**config.mk**
```make
export PLATFORM = ihp-sg13g2
export DESIGN_NAME = cla_adder_pipelined
export DESIGN_NICKNAME = d
export VERILOG_FILES = /design/src/rtl/cla_pkg.sv /design/src/rtl/cla_group_4.sv /design/src/rtl/cla_adder_pipelined.sv
export SDC_FILE = /design/constraint.sdc
export NUM_CORES = 1
export LEC_CHECK = 0
export ABC_CLOCK_PERIOD_IN_PS = 2200
export BUFFER_PORTS_ARGS = -buffer_cell sg13g2_buf_4
export CORE_MARGIN = 20
export CORE_UTILIZATION = 62
export DETAILED_ROUTE_END_ITERATION = 8
export PLACE_DENSITY = 0.88
export REMOVE_ABC_BUFFERS = 1
export SYNTH_ARGS = -nofsm -noshare
export SYNTH_HDL_FRONTEND = slang
export SYNTH_SLANG_ARGS = --single-unit
```
**constraint.sdc**
```tcl
create_clock -name clk_i -period 2.2 [get_ports clk_i]
set_clock_uncertainty 0.2 [all_clocks]
set_input_delay 0.22 -clock clk_i [delete_from_list [all_inputs] [get_ports clk_i]]
set_output_delay 0.22 -clock clk_i [all_outputs]
set_load 0.02 [all_outputs]
```
**src/rtl/cla_pkg.sv**
```systemverilog
// Shared definitions for the pipelined carry-lookahead adder.
// Provides the lookahead group width, the group generate/propagate pair
// type and the function that folds per-bit p/g into a group G/P.
package cla_pkg;

    localparam int unsigned GROUP_W = 4;

    // Group-level generate/propagate pair.
    typedef struct packed {
        logic g;
        logic p;
    } gp_t;

    // Fold 4-bit propagate/generate vectors into group G and P.
    function automatic gp_t group_gp(input logic [GROUP_W-1:0] p,
                                     input logic [GROUP_W-1:0] g);
        gp_t r;
        r.p = &p;
        r.g = g[3]
            | (p[3] & g[2])
            | (p[3] & p[2] & g[1])
            | (p[3] & p[2] & p[1] & g[0]);
        return r;
    endfunction

endpackage

```
**src/rtl/cla_group_4.sv**
```systemverilog
// Combinational 4-bit carry-lookahead group.
// Ports:
//   a_i, b_i : 4-bit operand slices
//   cin_i    : carry into bit 0 of the group
//   sum_o    : 4-bit sum slice
//   g_o, p_o : group generate / propagate (independent of cin_i)
//   cout_o   : carry out of the group
module cla_group_4
    import cla_pkg::*;
(
    input  logic [GROUP_W-1:0] a_i,
    input  logic [GROUP_W-1:0] b_i,
    input  logic               cin_i,
    output logic [GROUP_W-1:0] sum_o,
    output logic               g_o,
    output logic               p_o,
    output logic               cout_o
);

    logic [GROUP_W-1:0] p;
    logic [GROUP_W-1:0] g;
    logic [GROUP_W-1:0] c;
    gp_t                gp;

    // Per-bit terms and the group G/P are kept apart from the carry terms so
    // that G/P never depends on cin_i; the stage chains carries through G/P.
    assign p  = a_i ^ b_i;
    assign g  = a_i & b_i;
    assign gp = group_gp(p, g);

    assign g_o = gp.g;
    assign p_o = gp.p;

    // Internal lookahead carries, all flattened from cin_i.
    assign c[0] = cin_i;
    assign c[1] = g[0] | (p[0] & cin_i);
    assign c[2] = g[1] | (p[1] & g[0]) | (p[1] & p[0] & cin_i);
    assign c[3] = g[2] | (p[2] & g[1]) | (p[2] & p[1] & g[0])
                | (p[2] & p[1] & p[0] & cin_i);

    assign cout_o = gp.g | (gp.p & cin_i);
    assign sum_o  = p ^ c;

endmodule

```
**src/rtl/cla_adder_pipelined.sv**
```systemverilog
// Pipelined carry-lookahead adder with valid/ready handshake.
// The operands are cut into 4-bit lookahead groups; each of the STAGES
// register stages resolves WIDTH/4/STAGES groups and hands its carry, the
// partial sum and the unused high operand slices to the next stage.
// Latency is STAGES cycles, throughput one beat per cycle.
// Optional feature: define CLA_ADDER_SUB_EN to add sub_i (A - B with
// carry_i_i as borrow-in) and the signed-overflow flag ovf_o.
// Ports:
//   clk_i, rst_ni          : clock, async active-low reset
//   in_valid_i/in_ready_o  : input beat handshake
//   number_1_i, number_2_i : unsigned operands A and B
//   carry_i_i              : carry into bit 0
//   out_valid_o/out_ready_i: result handshake
//   sum_o                  : A + B + carry_i_i, MSB is the carry-out
//   sub_i, ovf_o           : only with CLA_ADDER_SUB_EN
module cla_adder_pipelined
    import cla_pkg::*;
#(
    parameter int unsigned WIDTH  = 16,
    parameter int unsigned STAGES = 4
) (
    input  logic             clk_i,
    input  logic             rst_ni,
    input  logic             in_valid_i,
    output logic             in_ready_o,
    input  logic [WIDTH-1:0] number_1_i,
    input  logic [WIDTH-1:0] number_2_i,
    input  logic             carry_i_i,
`ifdef CLA_ADDER_SUB_EN
    input  logic             sub_i,
    output logic             ovf_o,
`endif
    output logic             out_valid_o,
    input  logic             out_ready_i,
    output logic [WIDTH:0]   sum_o
);

    localparam int unsigned NGRP = WIDTH / GROUP_W;
    localparam int unsigned GPS  = NGRP / STAGES;
    localparam int unsigned SW   = GPS * GROUP_W;

    if ((WIDTH % GROUP_W) != 0 || STAGES == 0 || STAGES > NGRP
        || (NGRP % STAGES) != 0) begin : g_param_err
        $error("cla_adder_pipelined: illegal WIDTH/STAGES combination");
    end

    logic             adv;
    logic [WIDTH-1:0] b_eff;
    logic             cin_eff;

    // Operand conditioning ahead of stage 0.
`ifdef CLA_ADDER_SUB_EN
    assign b_eff   = sub_i ? ~number_2_i : number_2_i;
    assign cin_eff = carry_i_i ^ sub_i;
`else
    assign b_eff   = number_2_i;
    assign cin_eff = carry_i_i;
`endif

    // One global enable: the whole pipe moves or the whole pipe holds.
    assign adv        = !out_valid_o || out_ready_i;
    assign in_ready_o = adv;

    for (genvar s = 0; s < STAGES; s++) begin : g_stage
        localparam int unsigned LO  = s * SW;
        localparam int unsigned HI  = LO + SW;
        localparam int unsigned REM = WIDTH - HI;

        logic [WIDTH-LO-1:0] a_src;
        logic [WIDTH-LO-1:0] b_src;
        logic                cin_src;
        logic                valid_src;
        logic [GPS:0]        c;
        logic [SW-1:0]       sum_slice;
        logic [GPS-1:0]      grp_g;
        logic [GPS-1:0]      grp_p;
        logic [GPS-1:0]      grp_cout;
        logic                valid_d;
        logic                valid_q;
        logic                carry_d;
        logic                carry_q;
        logic [HI-1:0]       sum_d;
        logic [HI-1:0]       sum_q;

        // Stage inputs: the raw beat for stage 0, the previous register otherwise.
        if (s == 0) begin : g_src
            assign a_src     = number_1_i;
            assign b_src     = b_eff;
            assign cin_src   = cin_eff;
            assign valid_src = in_valid_i;
            assign sum_d     = sum_slice;
        end else begin : g_src
            assign a_src     = g_stage[s-1].g_rem.a_rem_q;
            assign b_src     = g_stage[s-1].g_rem.b_rem_q;
            assign cin_src   = g_stage[s-1].carry_q;
            assign valid_src = g_stage[s-1].valid_q;
            assign sum_d     = {sum_slice, g_stage[s-1].sum_q};
        end

        for (genvar j = 0; j < GPS; j++) begin : g_grp
            cla_group_4 u_grp (
                .a_i    (a_src[j*GROUP_W +: GROUP_W]),
                .b_i    (b_src[j*GROUP_W +: GROUP_W]),
                .cin_i  (c[j]),
                .sum_o  (sum_slice[j*GROUP_W +: GROUP_W]),
                .g_o    (grp_g[j]),
                .p_o    (grp_p[j]),
                .cout_o (grp_cout[j])
            );
        end

        // Group carries chained through G/P so no carry feeds back through a group.
        always_comb begin
            c[0] = cin_src;
            for (int j = 0; j < int'(GPS); j++) begin
                c[j+1] = grp_g[j] | (grp_p[j] & c[j]);
            end
        end

        // The group's own carry-out must agree with the G/P chain.
        always_comb begin
            assert (grp_cout == c[GPS:1]);
        end

        always_comb begin
            valid_d = valid_src;
            carry_d = c[GPS];
        end

        always_ff @(posedge clk_i or negedge rst_ni) begin
            if (!rst_ni) begin
                valid_q <= 1'b0;
                carry_q <= 1'b0;
                sum_q   <= '0;
            end else if (adv) begin
                valid_q <= valid_d;
                carry_q <= carry_d;
                sum_q   <= sum_d;
            end
        end

        // High operand slices still waiting for a later stage.
        if (REM > 0) begin : g_rem
            logic [REM-1:0] a_rem_q;
            logic [REM-1:0] b_rem_q;

            always_ff @(posedge clk_i or negedge rst_ni) begin
                if (!rst_ni) begin
                    a_rem_q <= '0;
                    b_rem_q <= '0;
                end else if (adv) begin
                    a_rem_q <= a_src[WIDTH-LO-1:SW];
                    b_rem_q <= b_src[WIDTH-LO-1:SW];
                end
            end
        end
    end

    assign out_valid_o = g_stage[STAGES-1].valid_q;
    assign sum_o       = {g_stage[STAGES-1].carry_q, g_stage[STAGES-1].sum_q};

`ifdef CLA_ADDER_SUB_EN
    logic ovf_d;
    logic ovf_q;

    // Carry into the MSB is recovered as a ^ b ^ sum at that bit.
    always_comb begin
        ovf_d = g_stage[STAGES-1].c[GPS]
              ^ (g_stage[STAGES-1].a_src[SW-1]
               ^ g_stage[STAGES-1].b_src[SW-1]
               ^ g_stage[STAGES-1].sum_slice[SW-1]);
    end

    always_ff @(posedge clk_i or negedge rst_ni) begin
        if (!rst_ni) begin
            ovf_q <= 1'b0;
        end else if (adv) begin
            ovf_q <= ovf_d;
        end
    end

    assign ovf_o = ovf_q;
`endif

endmodule

```
==> flow_metrics.py, run 1 <==
metrics = {
    "outcome": {
        "status": "complete, but fails checks",
        "violations": "fanout limit",
    },
    "worst_hold_path": {
        "min_to": "g_stage[0].sum_q[1]",
        "holdPathStages": 5,
        "hp-class": "in -> reg",
        "min-delay-start": "number_2_i[0]",
    },
    "global_routing": {
        "grt_overflow_total": 0,
        "grt_pass1_vias": 3112,
        "globalRouteTotalUtil_pct": 7.58,
        "grt_max_degree": 17,
        "grt_pass1_wl_mm": 20.1,
        "antenna_found_initial": 0,
    },
    "detailed_routing": {
        "metal4_length_microns": 378,
        "wl_per_cell_microns": 26.2,
        "top_layer_used": "Metal4",
        "ant_nets": 0,
        "wl_metal2_mm": 7.08,
        "metal3RoutedLength_mm": 5.03,
        "vias": 2893,
        "routed_wl_mm": 12.5,
        "dr.pass1.iters": 4,
        "drt_iter0_drc": 156,
        "vias_per_cell": 6.08,
        "drc_errors": 0,
    },
    "timing": {
        "finalHoldViolCount": 0,
        "post-route-period-util_pct": 91.9,
        "slew_violations": 0,
        "setup-violations-final": 0,
        "tightest_slew_ns": 0.224,
        "fin_crit_ns": 2.02,
        "relSlewSlack_pct": 91.1,
        "drv_fanout": 1,
        "max_freq_ghz": 0.495,
        "rsz0062_at_grt": "no",
        "timing.hold.ws_ns": 0.0393,
        "setup_ws_ns": 0.179,
    },
    "power": {
        "p_leak_uw": 0.252,
        "total_power_uw": 6360,
        "peakVddDrop_v": 0.00913,
        "pwr_density_cell_mw_per_mm2": 655,
    },
    "logic_synthesis": {
        "ys_ff_latch": 96,
        "yosysSeqAreaShare_pct": 60.1,
        "ys_types": 29,
        "postSynthAreaPerCell_sq_um": 22.6,
        "netlist.area_leader.share_pct": 60.1,
        "syn_inst": 346,
        "synth_area_leaders": "dfrbpq_1, mux2_1, xnor2_1",
        "yosys_warnings": 1,
        "yosysTopAreaCell": "dfrbpq_1",
        "netlist_area_sq_mm": 0.00783,
        "synth_ff_type": "dfrbpq_1",
    },
    "placement": {
        "gp_congestion": 0.516,
        "place_hpwl_mm": 8.97,
        "dp_slack_ns": 0.610,
        "portBuffers": 55,
    },
    "cts": {
        "htreeDepth": 4,
        "cts-root-buf": "buf_4",
        "clk_pin_slew_worst_paths_ns": 0.04,
        "clock_path_buffers": 2,
        "numClockSinks": 96,
        "cts_buffers": 17,
        "cts_resized": 0,
        "clk_latency_ns": 0.34,
        "cts_tree": "done",
        "cts_setup_buffers": 0,
        "hold_buffers": 37,
    },
    "worst_setup_path": {
        "rrSetupSlack_ns": 0.29,
        "reg2reg_depth": 7,
        "crit_fanout": 8,
        "crit_family": "buffers and inverters",
        "r2r_end": "g_stage[0].carry_q",
        "worst-path-buf-inv": 6,
        "arrival_ns": 2.01,
        "crit_top_cell": "buf_1",
        "r2r_start": "out_valid_o",
        "slowest_stage": "dlygate4sd3_1",
        "critPathKind": "in -> reg",
        "crit_chain": "dlygate4sd3_1, buf_4, nor2b_1, buf_1, buf_1, buf_1, nor3_1, dlygate4sd3_1, a221oi_1",
        "required_ns": 2.19,
        "startpoint_type": "input pin",
        "slowest_delay_ns": 0.38,
        "end_kind": "flop",
    },
    "floorplanning": {
        "rows": 29,
        "initial_core_util_pct": 63.9,
        "n_tap_cell": 0,
        "die_h_microns": 152,
        "die_area_sq_mm": 0.0232,
        "ioPinCount": 56,
        "coreArea_sq_mm": 0.0123,
        "die_x_microns": 152,
    },
    "flow_run": {
        "drv_cap": 0,
    },
    "layout": {
        "antenna_cells": 0,
        "syn2layout_area_growth_pct": 24.0,
        "drive_above_1_share_pct": 16.4,
        "nets": 515,
    },
}
-- report_power, final --
part / internal (uW) / switching (uW)
clock network: 548 / 390
logic: 982 / 717
registers: 3360 / 359
-- cells by family (layout without fill, tap and decap cells) --
kind of cell	Yosys count	count (layout)	synth area share [%]
DFF	96	96	60.1
xor gates and xnor gates	29	29	5.38
AOI/OAI and AO/OA	52	52	6.60
and+or+nand+nor	69	69	7.69
muxes	74	74	17.2
buffers and inverters	26	156	3.10
-- layout by cell type (no fill, tap or decap), drive strengths merged --
| cell type | synthesis | routed |
|---|---|---|
| nand2b | 5 | 5 |
| or4 | 3 | 3 |
| or2 | 3 | 3 |
| or3 | 3 | 3 |
| dlygate4sd3 | 0 | 37 |
| and2 | 1 | 1 |
| inv | 10 | 10 |
| nand3 | 3 | 3 |
| and4 | 3 | 3 |
| nor2 | 14 | 14 |
| nand4 | 3 | 3 |
| nor3 | 4 | 4 |
| a22oi | 2 | 2 |
| nor2b | 1 | 1 |
| a21oi | 23 | 23 |
| nand2 | 26 | 26 |
| mux2 | 74 | 74 |
| a221oi | 4 | 4 |
| o21ai | 22 | 22 |
| xnor2 | 15 | 15 |
| a21o | 1 | 1 |
| buf | 16 | 109 |
| xor2 | 14 | 14 |
| dfrbpq | 96 | 96 |
-- synth_stat cells, types with 5 or more instances --
| master | n |
|---|---|
| buf_4 | 5 |
| nand2_1 | 26 |
| xor2_1 | 14 |
| buf_2 | 8 |
| xnor2_1 | 15 |
| nor2_1 | 14 |
| nand2b_1 | 5 |
| inv_1 | 9 |
| o21ai_1 | 22 |
| mux2_1 | 73 |
| dfrbpq_1 | 96 |
| a21oi_1 | 20 |
-- tightest hold or removal path, cell delays in order --
cell and delay [ns]:
buf_4 0.07, a21oi_1 0.06, nor2_1 0.04, xnor2_1 0.09, o21ai_1 0.05
-- worst max path at each step --
stage,start,end,slack [ns],cells past startpoint
5_1_grt,out_ready_i,g_stage[0].carry_q,0.06,9
3_3_place_gp,out_ready_i,g_stage[2].sum_q[2],0.66,6
6_report,out_ready_i,g_stage[0].carry_q,0.18,9
3_5_place_dp,out_ready_i,g_stage[2].sum_q[3],0.61,6
4_1_cts,out_ready_i,g_stage[0].carry_q,0.26,9
2_1_floorplan,out_valid_o,g_stage[0].sum_q[3],-0.81,5
-- metal layers --
layer   GRT usage [%]  up-vias
Metal1              -     1554
Metal4          0.236        0
Metal5              0        -
Metal2           20.4     1274
Metal3           10.9       65
-- sequential cells by signal, indices dropped and copies added (netlist names) --
name,count
g_stage.g_rem.a_rem_q,24
g_stage.valid_q,3
g_stage.g_rem.b_rem_q,24
g_stage.carry_q,4
out_valid_o,1
g_stage.sum_q,40
-- final cells by class --
cell class	instances	area, sq um
inverters	10	59.9
flip-flops and latches	96	4700
multi-input cells	224	2880
clock buffers	17	392
fillers	423	2550
repair buffers	129	1670
-- metrics by stage --
step | setup TNS [ns] | instance area (sq um) | utilization [%] | instances
3_3_place_gp | 0 | 8720 | 71.1 | 422
6_report | 0 | 9710 | 79.2 | 476
5_1_grt | 0 | 9710 | 79.2 | 476
4_1_cts | 0 | 9710 | 79.2 | 476
3_5_place_dp | 0 | 8720 | 71.1 | 422
2_1_floorplan | -49.08 | 7650 | - | 330
Power figures use the tool's default switching activity.
==> run 2: changes to the inputs <==
RECOVER_POWER = 100   (was not set)
==> run 2 against run 1 <==
The run still ends with fanout limit unresolved. Clock power increased by 0.4%. Critical path depth unchanged. Cell area decreased by 1.6%. Register-to-register slack improved by 0.08 ns. Power decreased by 1.7%. Non-clock buffer count unchanged. Final cell count unchanged. Critical path type unchanged. Highest routed layer unchanged.
==> flow_metrics.py, run 2 (synthesized netlist as in run 1, its figures left out) <==
metrics = {
    "cts": {
        "clk_latency_ns": 0.34,
        "cts_buffers": 17,
        "cts_resized": 0,
        "cts_setup_buffers": 0,
        "cts-root-buf": "buf_4",
        "numClockSinks": 96,
        "htreeDepth": 4,
        "cts_tree": "done",
        "clk_pin_slew_worst_paths_ns": 0.04,
        "clock_path_buffers": 2,
    },
    "layout": {
        "final_cell_mix": "dfrbpq_1, mux2_1, buf_1",
        "biggestRegsByFlops": "g_stage.sum_q x40, g_stage.g_rem.a_rem_q x24, g_stage.g_rem.b_rem_q x24",
        "largest_reg_flops": 40,
        "drive_above_1_share_pct": 11.8,
        "largest-register": "g_stage.sum_q",
        "antenna_cells": 0,
        "fin_cells": 476,
        "regArea_sq_mm": 0.00470,
        "nets": 515,
        "multi_input_area_sq_mm": 0.00288,
        "fillCellCount": 443,
        "syn2layout_area_growth_pct": 22.1,
        "mostFrequentLayoutCell": "dfrbpq_1",
    },
    "global_routing": {
        "grt_max_degree": 17,
        "grt_pass1_vias": 3112,
        "antenna_found_initial": 0,
        "grt_pass1_wl_mm": 20.1,
        "globalRouteTotalUtil_pct": 7.58,
        "grt_overflow_total": 0,
    },
    "detailed_routing": {
        "top_layer_used": "Metal4",
        "dr.pass1.iters": 4,
        "metal3RoutedLength_mm": 5.03,
        "drt_iter0_drc": 155,
        "metal4_length_microns": 401,
        "wl_metal2_mm": 7.07,
        "drc_errors": 0,
        "wl_per_cell_microns": 26.2,
        "routed_wl_mm": 12.5,
        "ant_nets": 0,
        "vias_per_cell": 6.13,
        "vias": 2919,
    },
    "worst_setup_path": {
        "slowest_delay_ns": 0.38,
        "worst-path-buf-inv": 6,
        "crit_chain": "dlygate4sd3_1, buf_4, nor2b_1, buf_1, buf_1, buf_1, nor3_1, dlygate4sd3_1, a221oi_1",
        "crit_family": "buffers and inverters",
        "slowest_stage": "dlygate4sd3_1",
        "startpoint_type": "input pin",
        "crit_top_cell": "buf_1",
        "reg2reg_depth": 7,
        "r2r_end": "g_stage[0].carry_q",
        "crit_fanout": 8,
        "worstSetupPathDepth": 9,
        "required_ns": 2.19,
        "critPathKind": "in -> reg",
        "rrSetupSlack_ns": 0.37,
        "end_kind": "flop",
        "r2r_start": "out_valid_o",
        "arrival_ns": 1.94,
    },
    "worst_hold_path": {
        "holdPathStages": 5,
        "hp-class": "in -> reg",
        "min_to": "g_stage[0].sum_q[1]",
        "min-delay-start": "number_2_i[0]",
    },
    "timing": {
        "tightest_slew_ns": 0.224,
        "slew_violations": 0,
        "fin_crit_ns": 1.95,
        "post-route-period-util_pct": 88.6,
        "max_freq_ghz": 0.513,
        "drv_fanout": 1,
        "finalHoldViolCount": 0,
        "rsz0062_at_grt": "no",
        "setup-violations-final": 0,
        "relSlewSlack_pct": 91.1,
        "setup_ws_ns": 0.252,
    },
    "floorplanning": {
        "initial_core_util_pct": 63.9,
        "ioPinCount": 56,
        "die_h_microns": 152,
        "rows": 29,
        "n_tap_cell": 0,
        "coreArea_sq_mm": 0.0123,
        "die_x_microns": 152,
        "die_area_sq_mm": 0.0232,
    },
    "placement": {
        "gp_congestion": 0.516,
        "portBuffers": 55,
        "place_hpwl_mm": 8.97,
        "dp_slack_ns": 0.610,
        "dp.cells": 422,
    },
    "outcome": {
        "status": "complete, but fails checks",
        "violations": "fanout limit",
    },
    "power": {
        "switchingPower_uw": 1460,
        "pwr-share-comb_pct": 25.5,
        "clkPwrFrac_pct": 15.1,
        "pwr_density_cell_mw_per_mm2": 654,
        "power.internal_uw": 4790,
        "peakVddDrop_v": 0.00782,
        "pwr-share-seq_pct": 59.4,
        "p_sw_share_pct": 23.3,
        "p_leak_uw": 0.256,
    },
    "flow_run": {
        "drv_cap": 0,
    },
}
## run 2: cell types whose count changed in the layout (fill, tap and decap cells not counted)
cell   delta
buf_1    +21
buf_2     -1
buf_4    -20
inv_1     +1
inv_4     -1
## run 2: worst register-to-register path, stage by stage (launching register included)
cell and delay, ns:
dfrbpq_1 0.18, nor2b_1 0.16, buf_1 0.22, buf_1 0.21, buf_1 0.17, nor3_1 0.05, dlygate4sd3_1 0.38, a221oi_1 0.10
## run 2: routing by layer
metal | vias to the layer above | track usage (%)
Metal1 | 1552 | -
Metal2 | 1296 | 20.4
Metal3 | 71 | 10.9
Metal4 | 0 | 0.236
Metal5 | - | 0
## run 2: final cells by class
type                            instances  area share, %
Multi-Input combinational cell        224           30.2
Timing Repair Buffer                  129           16.0
Inverter                               10          0.569
Sequential cell                        96           49.2
Clock buffer                           17           4.10
## run 2: timing repair
| action | CTS | global route |
|---|---|---|
| hold buffers | 37 | 0 |
| endpoints found under the hold margin | 32 | 0 |
| setup endpoints to repair | 0 | 0 |
## run 2: worst max-delay path by stage
stage | start | endpoint | slack (ns)
after floorplan | out_valid_o | g_stage[0].sum_q[3] | -0.81
after global placement | out_ready_i | g_stage[2].sum_q[2] | 0.66
after detailed placement | out_ready_i | g_stage[2].sum_q[3] | 0.61
after CTS | out_ready_i | g_stage[0].carry_q | 0.26
after global routing | out_ready_i | g_stage[0].carry_q | 0.13
final | out_ready_i | g_stage[0].carry_q | 0.25
## run 2: power by group through the flow
stage	clock network [uW]	registers [uW]	logic (uW)
floorplan	0	3720	1120
global placement	0	3730	1570
detailed placement	0	3750	1640
CTS	956	3730	1700
global route	1020	3770	1740
finish	942	3710	1590
## run 2: metrics by stage
stage                     hold WS (ns)  area (sq um)  setup TNS (ns)  total power, uW  util (%)
after CTS                       0.0235          9710               0             6380      79.2
after detailed placement        0.0755          8720               0             5390      71.1
after global placement          0.0724          8720               0             5300      71.1
final                           0.0410          9560               0             6250      78.0
after floorplan                 0.0621          7650          -49.08             4840         -
after global routing            0.0803          9560               0             6520      78.0
==> run 3: changes to the inputs <==
SYNTH_HIERARCHICAL = 1   (was not set)
==> run 3 against run 2 <==
The flow still finishes with violations (fanout limit). Area after synthesis rose by 2.2%. First-iteration DRC count rose by 0.65%. Via count fell by 3.7%. Die area rose by 1.6%. Largest power group unchanged. Core utilization fell by 2.2 points. Wire length fell by 8.0%. Non-clock buffer count fell by 17. Final cell count fell by 7.1%. Sequential power barely moved.
==> flow_metrics.py, run 3 <==
metrics = {
    "layout": {
        "largest-register": "g_stage.sum_q",
        "largest_reg_flops": 40,
        "multi_input_area_sq_mm": 0.00297,
        "nets": 481,
        "postLayoutCellArea_sq_mm": 0.00941,
        "syn2layout_area_growth_pct": 17.6,
        "drive_above_1_share_pct": 11.5,
        "antenna_cells": 0,
        "final_core_util_pct": 75.8,
        "fillCellCount": 454,
        "biggestRegsByFlops": "g_stage.sum_q x40, g_stage.g_rem.a_rem_q x24, g_stage.g_rem.b_rem_q x24",
        "mostFrequentLayoutCell": "dfrbpq_1",
        "regArea_sq_mm": 0.00470,
        "final_cell_mix": "dfrbpq_1, mux2_1, buf_1",
    },
    "worst_setup_path": {
        "required_ns": 1.78,
        "arrival_ns": 1.21,
        "r2r_start": "out_valid_o",
        "startpoint_type": "flop",
        "crit_top_cell": "buf_1",
        "slowest_stage": "buf_1",
        "rrSetupSlack_ns": 0.71,
        "crit_fanout": 8,
        "crit_chain": "nand2b_1, buf_1, buf_1, buf_1",
        "r2r_end": "g_stage[0].g_rem.b_rem_q[5]",
        "crit_family": "buffers and inverters",
        "slowest_delay_ns": 0.21,
        "reg2reg_depth": 5,
        "end_kind": "output pin",
        "worst-path-buf-inv": 3,
        "critPathKind": "reg -> out",
    },
    "worst_hold_path": {
        "min_to": "g_stage[0].sum_q[3]",
        "holdPathStages": 5,
        "min-delay-start": "number_1_i[2]",
        "hp-class": "in -> reg",
    },
    "detailed_routing": {
        "ant_nets": 0,
        "vias_per_cell": 6.36,
        "routed_wl_mm": 11.5,
        "drc_errors": 0,
        "metal4_length_microns": 324,
        "metal3RoutedLength_mm": 4.64,
        "wl_per_cell_microns": 26.0,
        "drt_iter0_drc": 156,
        "top_layer_used": "Metal4",
        "vias": 2811,
        "wl_metal2_mm": 6.53,
        "dr.pass1.iters": 4,
    },
    "timing": {
        "slew_violations": 0,
        "finalHoldViolCount": 0,
        "max_freq_ghz": 0.614,
        "fin_crit_ns": 1.63,
        "drv_fanout": 1,
        "tightest_slew_ns": 0.232,
        "setup-violations-final": 0,
        "rsz0062_at_grt": "no",
        "relSlewSlack_pct": 90.7,
        "timing.hold.ws_ns": 0.0542,
        "post-route-period-util_pct": 74.1,
    },
    "floorplanning": {
        "die_h_microns": 154,
        "die_area_sq_mm": 0.0236,
        "initial_core_util_pct": 64.5,
        "ioPinCount": 56,
        "n_tap_cell": 0,
        "rows": 29,
        "coreArea_sq_mm": 0.0124,
        "die_x_microns": 154,
    },
    "global_routing": {
        "antenna_found_initial": 0,
        "grt_pass1_vias": 2929,
        "grt_overflow_total": 0,
        "globalRouteTotalUtil_pct": 6.94,
        "grt_max_degree": 17,
        "grt_pass1_wl_mm": 18.7,
    },
    "outcome": {
        "status": "complete, but fails checks",
        "violations": "fanout limit",
    },
    "logic_synthesis": {
        "yosys_warnings": 7,
        "postSynthAreaPerCell_sq_um": 24.6,
        "syn_inst": 325,
        "netlist_area_sq_mm": 0.00801,
    },
    "power": {
        "p_leak_uw": 0.275,
        "total_power_uw": 6330,
        "peakVddDrop_v": 0.00881,
        "pwr_density_cell_mw_per_mm2": 673,
    },
    "placement": {
        "gp_congestion": 0.518,
        "portBuffers": 55,
        "place_area_sq_mm": 0.00874,
        "place_hpwl_mm": 8.54,
    },
    "cts": {
        "clk_latency_ns": 0.33,
        "clk_pin_slew_worst_paths_ns": 0.04,
        "cts-root-buf": "buf_4",
        "clock_path_buffers": 2,
        "cts_tree": "done",
        "cts_buffers": 17,
        "htreeDepth": 4,
        "numClockSinks": 96,
    },
    "flow_run": {
        "drv_cap": 0,
    },
}
## run 3: area by class of cell
class	count	share of cell area, %
clock buffers	17	4.16
flip-flops and latches	96	50.0
repair buffers	112	13.9
multi-input cells	209	31.5
inverters	8	0.463
## run 3: per-stage QoR
stage               TNS, ns  cells  setup WS, ns
floorplan            -84.13    313        -0.873
finish                    0    442         0.571
detailed placement        0    398         0.644
global route              0    442         0.445
global placement          0    398         0.676
CTS                       0    442         0.608
## run 3: tightest hold or removal path, delay by kind of cell
| family | cells | cell delay (ns) |
|---|---|---|
| multiplexers | 1 | 0.11 |
| buffers and inverters | 2 | 0.09 |
| XOR/XNOR | 1 | 0.07 |
| AO/OA/AOI/OAI | 1 | 0.06 |
## run 3: how the worst max path moves through the flow
stage / endpoint / cells past startpoint / startpoint / slack (ns)
after floorplan: g_stage[0].carry_q / 2 / out_valid_o / -0.87
after global placement: g_stage[3].sum_q[14] / 6 / out_ready_i / 0.68
after detailed placement: g_stage[1].g_rem.b_rem_q[1] / 6 / out_ready_i / 0.64
after CTS: in_ready_o / 4 / out_valid_o / 0.61
after global routing: in_ready_o / 4 / out_valid_o / 0.45
final: in_ready_o / 4 / out_valid_o / 0.57
## run 3: power breakdown
part / internal (uW) / switching, uW
clock: 548 / 395
sequential: 3380 / 353
combinational: 978 / 684
## run 3: layer usage
metal	GRT usage (%)	vias to the layer above
Metal3	9.66	64
Metal4	0	0
Metal5	0	-
Metal1	-	1473
Metal2	19.3	1274
## run 3: what timing repair did
action	CTS	global route
hold buffers	27	0
setup buffers	0	0
resized for setup	0	0
endpoints found under the hold margin	29	0
endpoints found under the setup margin	0	0
